`config.mk`:
```
export PLATFORM = asap7
export DESIGN_NAME = ram_bist_sequencer
export DESIGN_NICKNAME = d
export VERILOG_FILES = /design/src/rtl/ram_bist_sequencer.sv
export SDC_FILE = /design/constraint.sdc
export NUM_CORES = 1
export LEC_CHECK = 0
export ABC_AREA = 1
export ABC_CLOCK_PERIOD_IN_PS = 500
export BUFFER_PORTS_ARGS = -buffer_cell BUFx2_ASAP7_75t_R
export CAP_MARGIN = 20
export CORE_ASPECT_RATIO = 1.4
export CORE_MARGIN = 1.2
export CORE_UTILIZATION = 35
export CORNER = TC
export CTS_CLUSTER_DIAMETER = 15
export CTS_CLUSTER_SIZE = 12
export DETAILED_ROUTE_END_ITERATION = 7
export SKIP_CTS_REPAIR_TIMING = 1
export SLEW_MARGIN = 20
export SYNTH_ARGS = -nofsm -noshare
export SYNTH_HDL_FRONTEND = slang
export SYNTH_SLANG_ARGS = --single-unit
```
`constraint.sdc`:
```
# times in ps, capacitances in fF
create_clock -name clk -period 500 [get_ports clk]
set_input_delay 75 -clock clk [delete_from_list [all_inputs] [get_ports clk]]
set_output_delay 75 -clock clk [all_outputs]
set_load 1 [all_outputs]
```
`src/rtl/ram_bist_sequencer.sv`:
```
// ram_bist_sequencer
// Memory self-test initiator for a single-port RAM with registered read data.
// A start pulse (taken only in IDLE or DONE) writes pattern(addr) =
// (addr + SEED) mod 2**DATA_WIDTH to every address. It then reads each word
// back and compares it. The test stops at the first mismatch, or after the
// last address matches.
//
// Optional feature (define INVERT_PASS_EN): after a clean first pass, a
// second write/read pass runs with the inverted pattern. The extra output
// pass_phase shows which pass the result belongs to (0 = first, 1 = second).
//
// Ports:
//   clk          system clock, rising edge
//   rst          asynchronous active-high reset
//   start        one-cycle test request (ignored while busy)
//   ram_rd_data  RAM read data, valid the cycle after the address is shown
//   ram_wr_n     RAM write enable, active low
//   ram_addr     RAM address
//   ram_wr_data  RAM write data
//   busy         test in progress
//   done         sticky end-of-test flag, cleared by the next accepted start
//   pass         1 = no mismatch (valid while done)
//   fail_addr    first mismatching address (0 on pass)
//   fail_data    data read at fail_addr (0 on pass)
//   pass_phase   (INVERT_PASS_EN only) pass that produced the result
//   state_dbg    current FSM state, for debug visibility
//
// Handshake: start is a single-cycle strobe with no acknowledge. A strobe
// that arrives in WRITE, RD_ISSUE or RD_CHECK is dropped.
// Every output is a register. The next value of each output is computed
// from the next state, so ram_addr and ram_wr_n are already valid in the
// first cycle of each state.
module ram_bist_sequencer #(
  parameter int DATA_WIDTH    = 5,
  parameter int ADDRESS_WIDTH = 5,
  parameter int SEED          = 0
) (
  input  logic                     clk,
  input  logic                     rst,
  input  logic                     start,
  input  logic [DATA_WIDTH-1:0]    ram_rd_data,
  output logic                     ram_wr_n,
  output logic [ADDRESS_WIDTH-1:0] ram_addr,
  output logic [DATA_WIDTH-1:0]    ram_wr_data,
  output logic                     busy,
  output logic                     done,
  output logic                     pass,
  output logic [ADDRESS_WIDTH-1:0] fail_addr,
  output logic [DATA_WIDTH-1:0]    fail_data,
`ifdef INVERT_PASS_EN
  output logic                     pass_phase,
`endif
  output logic [2:0]               state_dbg
);

  typedef enum logic [2:0] {
    S_IDLE     = 3'd0,
    S_WRITE    = 3'd1,
    S_RD_ISSUE = 3'd2,
    S_RD_CHECK = 3'd3,
    S_DONE     = 3'd4
  } state_t;

  localparam logic [ADDRESS_WIDTH-1:0] ADDR_ONE = ADDRESS_WIDTH'(1);

  // Address truncated or zero-extended to the data width, plus the seed,
  // optionally inverted for the second pass.
  function automatic logic [DATA_WIDTH-1:0] pattern(
    input logic [ADDRESS_WIDTH-1:0] a,
    input logic                     inv
  );
    logic [DATA_WIDTH-1:0] p;
    p = DATA_WIDTH'(a) + DATA_WIDTH'(SEED);
    if (inv) p = ~p;
    return p;
  endfunction

  state_t                   state_q, state_d;
  logic [ADDRESS_WIDTH-1:0] cnt_q, cnt_d;
  logic                     phase_q, phase_d;
  logic                     wr_n_d;
  logic [ADDRESS_WIDTH-1:0] addr_d;
  logic [DATA_WIDTH-1:0]    wdata_d;
  logic                     busy_d, done_d, pass_d;
  logic [ADDRESS_WIDTH-1:0] faddr_d;
  logic [DATA_WIDTH-1:0]    fdata_d;

  logic [ADDRESS_WIDTH-1:0] nxt_addr;
  logic [DATA_WIDTH-1:0]    exp_word;
  logic                     last;

  assign nxt_addr = cnt_q + ADDR_ONE;
  assign exp_word = pattern(cnt_q, phase_q);
  // Terminal test on the all-ones address, so the counter never wraps to 0
  // and never rewrites address 0.
  assign last     = &cnt_q;

  assign state_dbg = state_q;
`ifdef INVERT_PASS_EN
  assign pass_phase = phase_q;
`endif

  always_ff @(posedge clk or posedge rst) begin
    if (rst) begin
      state_q     <= S_IDLE;
      cnt_q       <= '0;
      phase_q     <= 1'b0;
      ram_wr_n    <= 1'b1;
      ram_addr    <= '0;
      ram_wr_data <= '0;
      busy        <= 1'b0;
      done        <= 1'b0;
      pass        <= 1'b0;
      fail_addr   <= '0;
      fail_data   <= '0;
    end else begin
      state_q     <= state_d;
      cnt_q       <= cnt_d;
      phase_q     <= phase_d;
      ram_wr_n    <= wr_n_d;
      ram_addr    <= addr_d;
      ram_wr_data <= wdata_d;
      busy        <= busy_d;
      done        <= done_d;
      pass        <= pass_d;
      fail_addr   <= faddr_d;
      fail_data   <= fdata_d;
    end
  end

  always_comb begin
    state_d = state_q;
    cnt_d   = cnt_q;
    phase_d = phase_q;
    wr_n_d  = 1'b1;
    addr_d  = ram_addr;
    wdata_d = ram_wr_data;
    busy_d  = busy;
    done_d  = done;
    pass_d  = pass;
    faddr_d = fail_addr;
    fdata_d = fail_data;

    case (state_q)
      S_IDLE, S_DONE: begin
        if (start) begin
          state_d = S_WRITE;
          cnt_d   = '0;
          phase_d = 1'b0;
          wr_n_d  = 1'b0;
          addr_d  = '0;
          wdata_d = pattern('0, 1'b0);
          busy_d  = 1'b1;
          done_d  = 1'b0;
          pass_d  = 1'b0;
          faddr_d = '0;
          fdata_d = '0;
        end
      end

      // The outputs show the write for cnt_q during this cycle.
      S_WRITE: begin
        if (last) begin
          state_d = S_RD_ISSUE;
          cnt_d   = '0;
          addr_d  = '0;
        end else begin
          cnt_d   = nxt_addr;
          wr_n_d  = 1'b0;
          addr_d  = nxt_addr;
          wdata_d = pattern(nxt_addr, phase_q);
        end
      end

      // The address is on the bus now. The RAM returns the word next cycle.
      S_RD_ISSUE: begin
        state_d = S_RD_CHECK;
      end

      S_RD_CHECK: begin
        if (ram_rd_data != exp_word) begin
          state_d = S_DONE;
          faddr_d = cnt_q;
          fdata_d = ram_rd_data;
          pass_d  = 1'b0;
          busy_d  = 1'b0;
          done_d  = 1'b1;
        end else if (last) begin
`ifdef INVERT_PASS_EN
          if (!phase_q) begin
            state_d = S_WRITE;
            phase_d = 1'b1;
            cnt_d   = '0;
            wr_n_d  = 1'b0;
            addr_d  = '0;
            wdata_d = pattern('0, 1'b1);
          end else
`endif
          begin
            state_d = S_DONE;
            pass_d  = 1'b1;
            busy_d  = 1'b0;
            done_d  = 1'b1;
          end
        end else begin
          state_d = S_RD_ISSUE;
          cnt_d   = nxt_addr;
          addr_d  = nxt_addr;
        end
      end

      default: state_d = S_IDLE;
    endcase
  end

endmodule

```
==> results.md, run 1 <==
* Largest net degree at the start of global routing at 28
* Largest stage delay, worst path at 101 ps
* Origin of the critical flop-to-flop path: cnt_q[0]
* IO Pins at 35
* Fraction of layout cells with a size suffix above 1 at 33.6%
* RSZ-0062 raised after global routing: no
* DR pass1 iterations at 2
* Synthesized flop and latch total at 27
* Final antenna-violating net count at 0
* CP max FO at 12
* Layout Skew at between 5 and 6 ps
* Die ar. at about 110 µm²
* Initial Utilization at around 36%
* Number of CTS-inserted buffers at 3
* Status: complete, no violations
* Fin cells at ~280
* CTS tree: done
* Via count at 1,354
* Power density over cell area at between 10,000 and 15,000 mW/mm²
* Worst-skew pair later-pin latency at approximately 52 ps
* Clock tree buffer depth at 2
* Die Y-Extent at 11.8 µm
* Grt ovf at 0
* Fmax at around 2800 MHz
* Cell family with most CP delay: flip-flops
* RR Endpoint: fail_data[1]
* Crit-path slowest cell: DFFASRHQNx1
* Synth Area per Inst at around 0.15 µm²
* Hold Crit Class: input pin to async pin
* Yosys cell types at 28
* Dpl cells at between 200 and 300
* VDD IR max at between 2 and 2.5 mV
* DR vias/cell at between 4 and 5
* # diodes at 0
* DRC Markers at 0
* CTS root buf: BUFx2
* 1st-iter DRT viols at 30
* Kind of critical path: flip-flop to flip-flop
* Worst slew margin at between 50% and 60%
* DP Area at around 27 µm²
* H-tree levels at 1
* CTS clock-pin slew for the worst setup and hold paths at roughly 47 ps
* First-pass GRT wire length at approximately 660 µm
* WL final at 385 µm
* R2r setup slk at 137 ps
* Most common cell after layout, fill and taps aside: BUFx2
* Worst Tran Pin Value at between 100 and 150 ps
* IO Port Bufs at 34
* Setup TNS at 0 ps
* Final hold violation count at 0
* GR Util All Layers at approximately 4.7%
* Fill cell count at approximately 360
* Design area at around 28 µm²
* Final Power at approximately 360 µW
* Maxcap violations at 0
* DP Wirelength at 320 µm
* Mapped Cells at ~150
* Tmin final at between 300 and 400 ps
* Post-Syn Area at 22.3 µm²
* Sequential element share of the synthesized area at a little under half
* Vias in the first global route at about 1,400
* Finish-stage setup viols at 0
* Final period util at between 70 and 80%
* CP Launch Type: flip-flop
* Worst Path Required at 531 ps
* LEAKAGE at ~0.017 µW
* DR WL/cell at about 1.4 µm
* Crit. End Element: flip-flop
* Die W at 9.15 µm
* Most frequent cells in the layout: BUFx2 (37), INVx1 (33), DFFASRHQNx1 (27), TIEHIx1 (27)
* Slew Limit Fails at 0
* Cell Rows at 34
* Yosys warning count at 1
* Buf+Inv Stages, Crit Path at 1
* Routability Congestion at 0.484
* Area Overhead vs Synth at 26.2%
* Cell breakdown of the critical path: XNOR2x1, NOR2x2, INVx1, OAI21x1, NAND2x1, OAI22x1
* Nets at 223
* Reg2Reg Depth at 6
* Core ar. at between 60 and 70 µm²
* CTS sink cnt at 27
* Worst Path Arrival at 394 ps
-- layout make-up --
class,instances,area (µm²),area share [%]
flip-flops and latches,27,10.2,36.4
multi-input cells,79,9.58,34.0
repair buffers,36,2.77,9.84
well taps,68,1.98,7.05
inverters,41,1.97,6.99
tie cells,27,1.18,4.20
clock buffers,4,0.423,1.50
-- per-layer routing --
metal | GRT usage [%] | wire, µm
M7 | 0 | 0
M6 | 0 | 0
M5 | 2.24 | 24
M4 | 1.54 | 20
M3 | 10.4 | 202
M2 | 8.73 | 137
-- kinds of logic (layout without fill, tap and decap cells) --
group / count (synthesis) / after routing / synth area share, %
buffers and inverters: 45 / 81 / 10.9
xor gates and xnor gates: 10 / 10 / 7.33
other: 1 / 27 / 0.196
and+or+nand+nor: 42 / 42 / 20.9
DFF: 27 / 27 / 45.9
AOI/OAI and AO/OA: 27 / 27 / 14.7
-- registers in the layout, indices dropped and copies added, names as in the netlist --
name and cells:
pass 1, busy 1, fail_addr 5, fail_data 5, cnt_q 5, state_dbg 3, done 1, ram_wr_data 5
ram_wr_n 1
-- Yosys cell counts --
| library cell | number | share of area (%) |
|---|---|---|
| NAND3x1 | 5 | 3.6 |
| XNOR2x2 | 2 | 1.4 |
| NAND3x2 | 1 | 1.3 |
| OR3x1 | 1 | 0.39 |
| DFFASRHQNx1 | 27 | 46 |
| INVx1 | 33 | 6.5 |
| NAND2x2 | 3 | 2.0 |
| AO21x1 | 5 | 2.0 |
| OR2x2 | 1 | 0.39 |
| NOR3x1 | 1 | 0.72 |
| XNOR2x1 | 2 | 1.6 |
| NAND2x1 | 8 | 3.1 |
| INVx5 | 1 | 0.46 |
| NOR2x1 | 11 | 4.3 |
| OA21x2 | 1 | 0.46 |
| XOR2x2 | 6 | 4.3 |
| OAI22x1 | 11 | 7.2 |
| INVx3 | 1 | 0.33 |
| TIEHIx1 | 1 | 0.20 |
| AND3x1 | 3 | 1.2 |
| AND2x2 | 5 | 2.0 |
| OAI21x1 | 2 | 1.0 |
| AO21x2 | 2 | 0.92 |
| NOR2x2 | 3 | 2.0 |
| INVx2 | 6 | 1.6 |
| BUFx3 | 2 | 0.78 |
| AOI21x1 | 6 | 3.1 |
| BUFx6f | 2 | 1.3 |
-- where the power goes --
part	internal, µW	switching, µW
Combinational	90.9	109
Clock	14.6	19.3
Sequential	98.1	30.2
Total	204	159
-- worst max path at each step --
stage | startpoint | to | slack, ps | cells past startpoint
final | cnt_q[0] | fail_data[1] | 137 | 6
after global routing | cnt_q[0] | fail_data[1] | 121 | 6
after CTS | cnt_q[0] | fail_addr[4] | 133 | 6
after detailed placement | cnt_q[0] | pass | 139 | 6
after global placement | ram_rd_data[3] | pass | 145 | 7
after floorplan | state_dbg[2] | cnt_q[0] | 244 | 7
-- stage by stage --
step / setup slack (ps) / hold slack, ps / utilization, %
4_1_cts: 133 / 33.8 / 45.3
6_report: 137 / 25.4 / 45.8
2_1_floorplan: 244 / 54.0 / -
3_3_place_gp: 145 / 55.9 / 44.6
3_5_place_dp: 139 / 56.0 / 44.6
5_1_grt: 121 / 21.6 / 45.8
(Power assumes the default switching activity.)
==> inputs of run 2 (changes only) <==
--- a/config.mk
+++ b/config.mk
@@ -5,8 +5,8 @@
 export SDC_FILE = /design/constraint.sdc
 export NUM_CORES = 1
 export LEC_CHECK = 0
-export ABC_AREA = 1
-export ABC_CLOCK_PERIOD_IN_PS = 500
+export ABC_AREA = 0
+export ABC_CLOCK_PERIOD_IN_PS = 301
 export BUFFER_PORTS_ARGS = -buffer_cell BUFx2_ASAP7_75t_R
 export CAP_MARGIN = 20
 export CORE_ASPECT_RATIO = 1.4
==> constraint.sdc (replaced) <==
# times in ps, capacitances in fF
create_clock -name clk -period 301 [get_ports clk]
set_input_delay 45.15 -clock clk [delete_from_list [all_inputs] [get_ports clk]]
set_output_delay 45.15 -clock clk [all_outputs]
set_load 1 [all_outputs]
==> results.md, run 2 <==
* Status: complete, no violations (unchanged)
* R2r setup slk at 21 ps (was 137 ps)
* RSZ-0062 raised after global routing: no (unchanged)
* Worst-skew pair later-pin latency at 52 ps (about the same)
* Routability Congestion at 0.502 (was 0.484)
* Commonest cells post-synth: INVx1 (28), DFFASRHQNx1 (27), AND3x1 (14) (was INVx1 (33), DFFASRHQNx1 (27), NOR2x1 (11), OAI22x1 (11), NAND2x1 (8))
* Final antenna-violating net count at 0 (unchanged)
* First-pass GRT wire length at 710 µm (was 656 µm)
* Slew Limit Fails at 0 (unchanged)
* Synthesized flop and latch total at 27 (unchanged)
* Die W at 9.02 µm (was 9.15 µm)
* CP Launch Type: flip-flop (unchanged)
* Nets at 223 (unchanged)
* CTS root buf: BUFx2 (unchanged)
* Maxcap violations at 0 (unchanged)
* Layout Skew at 5.93 ps (was 5.36 ps)
* Setup slack at placement at 30.7 ps (was 139 ps)
* RR Endpoint: cnt_q[0] (was fail_data[1])
* Origin of the critical flop-to-flop path: cnt_q[3] (was cnt_q[0])
* Number of CTS-inserted buffers at 3 (unchanged)
* Hold Crit Class: input pin to flip-flop (was input pin to async pin)
* H-tree levels at 1 (unchanged)
* Yosys warning count at 1 (unchanged)
* Core ar. at 58.2 µm² (was 61.5 µm²)
* CP max FO at 6 (was 12)
* Most frequent cells in the layout: BUFx2 (38), INVx1 (28), DFFASRHQNx1 (27), TIEHIx1 (27), AND3x1 (14) (was BUFx2 (37), INVx1 (33), DFFASRHQNx1 (27), TIEHIx1 (27))
* Fmax at 3570 MHz (was 2750 MHz)
* 1st-iter DRT viols at 43 (was 30)
* Fraction of registers with async set/reset at 100% (unchanged)
* Initial Utilization at 36.9% (was 36.3%)
* Yosys cell types at 33 (was 28)
* Sequential element share of the synthesized area at 47.7% (was 45.9%)
* Kind of critical path: flip-flop to flip-flop (unchanged)
* Power density over cell area at 20,500 mW/mm² (was 12,900 mW/mm²)
* DR vias/cell at 5.53 (was 4.80)
* CTS clock-pin slew for the worst setup and hold paths at 48 ps (was 47 ps)
* Setup TNS at 0 ps (unchanged)
* Top sig layer: M5 (unchanged)
* Worst Path Required at 336 ps (was 531 ps)
* # diodes at 0 (unchanged)
* Finish-stage setup viols at 0 (unchanged)
* Clock tree buffer depth at 2 (unchanged)
* WL final at 442 µm (was 385 µm)
* M4 WL post-DR at 31 µm (was 20 µm)
* Die Y-Extent at 11.7 µm (was 11.8 µm)
* Mapped Cells at 154 (was 152)
* LEAKAGE at 0.0172 µW (about the same)
* Fraction of layout cells with a size suffix above 1 at 31.8% (was 33.6%)
* Post-Syn Area at 21.5 µm² (was 22.3 µm²)
* Final hold violation count at 0 (unchanged)
* M2 WL at 152 µm (was 137 µm)
* Post-synth top area cell: DFFASRHQNx1 (unchanged)
* Largest cells by area after synthesis: DFFASRHQNx1 (48%), AND3x1 (5.7%), INVx1 (5.7%), AO21x1 (5.3%), BUFx6f (3.4%) (was DFFASRHQNx1 (46%), OAI22x1 (7.2%), INVx1 (6.5%), NOR2x1 (4.3%), XOR2x2 (4.3%))
* Top cell type's share of synthesized area at 47.7% (was 45.9%)
* VDD IR max at 3.00 mV (was 2.06 mV)
* Reg2Reg Depth at 5 (was 6)
* Critical path startpoint: cnt_q[3] (was cnt_q[0])
* Grt ovf at 0 (unchanged)
* Tmin final at 280 ps (was 363 ps)
* Worst slew margin at 56.2% (was 56.9%)
* Worst Tran Pin Value at 140 ps (was 138 ps)
* Ys flop type: DFFASRHQNx1 (unchanged)
* Vias in the first global route at 1,444 (was 1,353)
* DR pass1 iterations at 3 (was 2)
* DR WL/cell at 1.58 µm (was 1.37 µm)
* Slack of the critical path at 20.9 ps (was 137 ps)
* IO Port Bufs at 34 (unchanged)
* Worst Path Arrival at 315 ps (was 394 ps)
* GR Util All Layers at 5.36% (was 4.72%)
* Worst hold start: ram_rd_data[1]
* DP Wirelength at 352 µm (was 320 µm)
* Synth Area per Inst at 0.139 µm² (was 0.147 µm²)
* Via count at 1,548 (was 1,354)
* DRC Markers at 0 (unchanged)
* Most common cell after layout, fill and taps aside: BUFx2 (unchanged)
* Area Overhead vs Synth at 24.2% (was 26.2%)
* Crit. End Element: flip-flop (unchanged)
* CTS sink cnt at 27 (unchanged)
* Die ar. at 105 µm² (was 108 µm²)
* Final period util at 93.1% (was 72.6%)
* CTS tree: done (unchanged)
* Largest net degree at the start of global routing at 17 (was 28)
* Cell Rows at 33 (was 34)
* Hold Crit Depth at 2
* Top-count cell post-synth: INVx1 (unchanged)
* M3 WL at 235 µm (was 202 µm)
* Hold path endpoint: fail_data[1]
* IO Pins at 35 (unchanged)
* Fin util at 45.8% (about the same)
-- run 2: changes by cell type after synthesis, sizes merged, moves of 4 or more --
cell,delta
NOR2,-11
AO32,+6
INV,-11
NAND3,-6
OR3,+5
NAND2,-4
AO21,+7
AND3,+13
BUF,+5
OAI22,-10
OR2,+4
-- run 2: cells by family (layout without fill, tap and decap cells) --
group / Yosys count / after routing / share of synthesized area (%)
flops: 27 / 27 / 47.7
buf+inv: 39 / 73 / 11.3
simple gates: 49 / 49 / 20.7
compound gates: 34 / 34 / 17.1
xor+xnor: 4 / 4 / 3.06
other cells: 1 / 27 / 0.204
-- run 2: worst max-delay path: stages (launching register included) --
cell and delay [ps]:
DFFASRHQNx1 86, OR5x1 59, AND3x2 28, AO21x2 35, OA211x2 42, AOI21x1 13
-- run 2: where the power goes --
part / internal (µW) / leakage [µW] / switching, µW
clock: 13.6 / 0.000273 / 32.2
combinational: 152 / 0.0126 / 154
sequential: 158 / 0.00433 / 35.2
-- run 2: final cells by class --
cell class	instances	area [µm²]
clock buffers	4	0.292
fillers	339	31.6
inverters	30	1.34
multi-input cells	87	8.76
flip-flops and latches	27	10.2
well taps	66	1.92
tie cells	27	1.18
repair buffers	39	2.92
-- run 2: worst max path at each step --
stage / to / slack, ps / cells past startpoint
final: cnt_q[0] / 21 / 5
after global routing: fail_data[3] / 17 / 5
after CTS: cnt_q[0] / 24 / 5
after detailed placement: cnt_q[0] / 31 / 5
after global placement: cnt_q[0] / 33 / 5
after floorplan: cnt_q[0] / 39 / 6
-- run 2: stage by stage --
stage / cell area, µm² / cells / hold slack (ps) / power (µW)
after floorplan: 22.6 / 180 / 53.0 / 447
after global placement: 26.4 / 276 / 58.0 / 508
after detailed placement: 26.4 / 276 / 57.0 / 507
after CTS: 26.7 / 280 / 7.64 / 551
after global routing: 26.7 / 280 / 6.20 / 571
final: 26.7 / 280 / 7.44 / 545
-- run 2: routing by layer --
layer  global-route usage (%)  up-vias
M4                       1.56       24
M6                          0        0
M3                       11.9       69
M7                          0        -
M1                          -      599
M5                       2.11        0
M2                       10.3      856
==> inputs of run 3 (changes only) <==
--- a/config.mk
+++ b/config.mk
@@ -11,9 +11,9 @@
 export CAP_MARGIN = 20
 export CORE_ASPECT_RATIO = 1.4
 export CORE_MARGIN = 1.2
-export CORE_UTILIZATION = 35
+export CORE_UTILIZATION = 25
 export CORNER = TC
-export CTS_CLUSTER_DIAMETER = 15
+export CTS_CLUSTER_DIAMETER = 50
 export CTS_CLUSTER_SIZE = 12
 export DETAILED_ROUTE_END_ITERATION = 7
 export SKIP_CTS_REPAIR_TIMING = 1
==> results.md, run 3 (synthesis results as in run 2) <==
* VDD IR max at 3.76 mV (was 3.00 mV)
* Fin cells at 294 (was 280)
* DP Area at 26.8 µm² (was 26.4 µm²)
* Number of CTS-inserted buffers at 3 (unchanged)
* DRC Markers at 0 (unchanged)
* DR pass1 iterations at 3 (unchanged)
* Global routing usage on M2 at 8.67% (was 10.3%)
* CTS sink cnt at 27 (unchanged)
* Busiest metal layer after global routing: M3 (unchanged)
* RR Endpoint: cnt_q[0] (unchanged)
* Core ar. at 84.0 µm² (was 58.2 µm²)
* DP Wirelength at 365 µm (was 352 µm)
* Crit. End Element: flip-flop (unchanged)
* Hold Crit Class: input pin to async pin (was input pin to flip-flop)
* 1st-iter DRT viols at 53 (was 43)
* Reg2Reg Depth at 5 (unchanged)
* Die ar. at 137 µm² (was 105 µm²)
* WL final at 460 µm (was 442 µm)
* GR Util All Layers at 4.20% (was 5.36%)
* Die Y-Extent at 13.4 µm (was 11.7 µm)
* R2r setup slk at 30 ps (was 21 ps)
* Most common cell after layout, fill and taps aside: BUFx2 (unchanged)
* Origin of the critical flop-to-flop path: cnt_q[4] (was cnt_q[3])
* Slew Limit Fails at 0 (unchanged)
* Worst slew margin at 68.7% (was 56.2%)
* DR vias/cell at 5.26 (was 5.53)
* Final period util at 90.1% (was 93.1%)
* Vias in the first global route at 1,442 (was 1,444)
* Kind of critical path: flip-flop to flip-flop (unchanged)
* Die W at 10.2 µm (was 9.02 µm)
* Buf+Inv Stages, Crit Path at 0 (unchanged)
* Cell Rows at 40 (was 33)
* First-pass GRT wire length at 725 µm (was 710 µm)
* Routability Congestion at 0.521 (was 0.502)
* Final antenna-violating net count at 0 (unchanged)
* Grt ovf at 0 (unchanged)
* M2 WL at 169 µm (was 152 µm)
* Crit-path slowest cell: DFFASRHQNx1 (unchanged)
* GR Util M3 at 8.67% (was 11.9%)
* Clock tree buffer depth at 2 (unchanged)
* Fmax at 3690 MHz (was 3570 MHz)
* CP Launch Type: flip-flop (unchanged)
* Setup TNS at 0 ps (unchanged)
* Largest stage delay, worst path at 81 ps (was 86 ps)
* Nets at 223 (unchanged)
* Area Overhead vs Synth at 26.6% (was 24.2%)
* Power density over cell area at 20,500 mW/mm² (about the same)
* Status: complete, no violations (unchanged)
* Dpl cells at 290 (was 276)
* Cell breakdown of the critical path: OR5x1, AND3x2, AO21x2, OA211x2, AOI21x1 (unchanged)
* IO Port Bufs at 34 (unchanged)
* Initial Utilization at 25.6% (was 36.9%)
* CTS root buf: BUFx4 (was BUFx2)
* M3 WL at 228 µm (was 235 µm)
* # diodes at 0 (unchanged)
* Finish-stage setup viols at 0 (unchanged)
* Most frequent cells in the layout: BUFx2 (34), INVx1 (28), DFFASRHQNx1 (27), TIEHIx1 (27), AND3x1 (14) (was BUFx2 (38), INVx1 (28), DFFASRHQNx1 (27), TIEHIx1 (27), AND3x1 (14))
* DR WL/cell at 1.56 µm (was 1.58 µm)
* Tmin final at 271 ps (was 280 ps)
* Final hold violation count at 0 (unchanged)
* Fill cell count at 433 (was 339)
* Maxcap violations at 0 (unchanged)
* Largest net degree at the start of global routing at 18 (was 17)
* Worst Path Required at 340 ps (was 336 ps)
* M4 WL post-DR at 46 µm (was 31 µm)
* Worst Tran Pin Value at 100 ps (was 140 ps)
* Via count at 1,545 (was 1,548)
* H-tree levels at 1 (unchanged)
* Worst Path Arrival at 310 ps (was 315 ps)
* IO Pins at 35 (unchanged)
* RSZ-0062 raised after global routing: no (unchanged)
* CTS tree: done (unchanged)
* CP max FO at 6 (unchanged)
* Cell family with most CP delay: compound AO/OA/AOI/OAI gates (unchanged)
* Design area at 27.2 µm² (was 26.7 µm²)
* Fin util at 32.3% (was 45.8%)
* Worst-skew pair later-pin latency at 56 ps (was 52 ps)
* Layout Skew at 3.07 ps (was 5.93 ps)
* Fraction of layout cells with a size suffix above 1 at 31.8% (unchanged)
* LEAKAGE at 0.0174 µW (was 0.0172 µW)
* CTS clock-pin slew for the worst setup and hold paths at 30 ps (was 48 ps)
* M4 usage at 1.84% (was 1.56%)
## run 3: cell types whose count changed in the layout (fill, tap and decap cells not counted)
cell / delta
BUFx2: -4
BUFx4: +3
INVx4: +1
## run 3: metrics by stage
| step | hold WS (ps) | setup WS (ps) | power [µW] |
|---|---|---|---|
| after global routing | 6.21 | 22.3 | 583 |
| final | 2.72 | 29.9 | 557 |
| after detailed placement | 58.5 | 30.4 | 508 |
| after global placement | 57.1 | 32.6 | 509 |
| after CTS | 3.89 | 30.1 | 563 |
| after floorplan | 53.0 | 39.1 | 447 |
## run 3: metal layers
metal / vias to the layer above / part of all wire, %
M5: 0 / 3.7
M6: 0 / 0
M4: 22 / 10
M1: 599 / -
M7: - / 0
M3: 95 / 50
M2: 829 / 37
## run 3: cell type report
cell class / count / area [µm²] / share of cell area [%]
tie cells: 27 / 1.18 / 4.35
clock inverters: 1 / 0.0875 / 0.322
multi-input cells: 87 / 8.76 / 32.3
repair buffers: 39 / 2.92 / 10.7
flip-flops and latches: 27 / 10.2 / 37.7
clock buffers: 3 / 0.306 / 1.13
inverters: 30 / 1.34 / 4.94
well taps: 80 / 2.33 / 8.59
## run 3: power breakdown
group          internal, µW  switching [µW]  leakage, µW
combinational           152             156       0.0126
sequential              159            34.7      0.00433
clock                  19.9            35.1     0.000460
total                   331             226       0.0174
## run 3: worst max-delay path by stage
stage | to | startpoint | cells after the start
finish | cnt_q[0] | cnt_q[4] | 5
global placement | cnt_q[0] | cnt_q[3] | 5
detailed placement | cnt_q[0] | cnt_q[4] | 5
floorplan | cnt_q[0] | cnt_q[2] | 6
global route | cnt_q[0] | cnt_q[4] | 5
CTS | cnt_q[0] | cnt_q[4] | 5
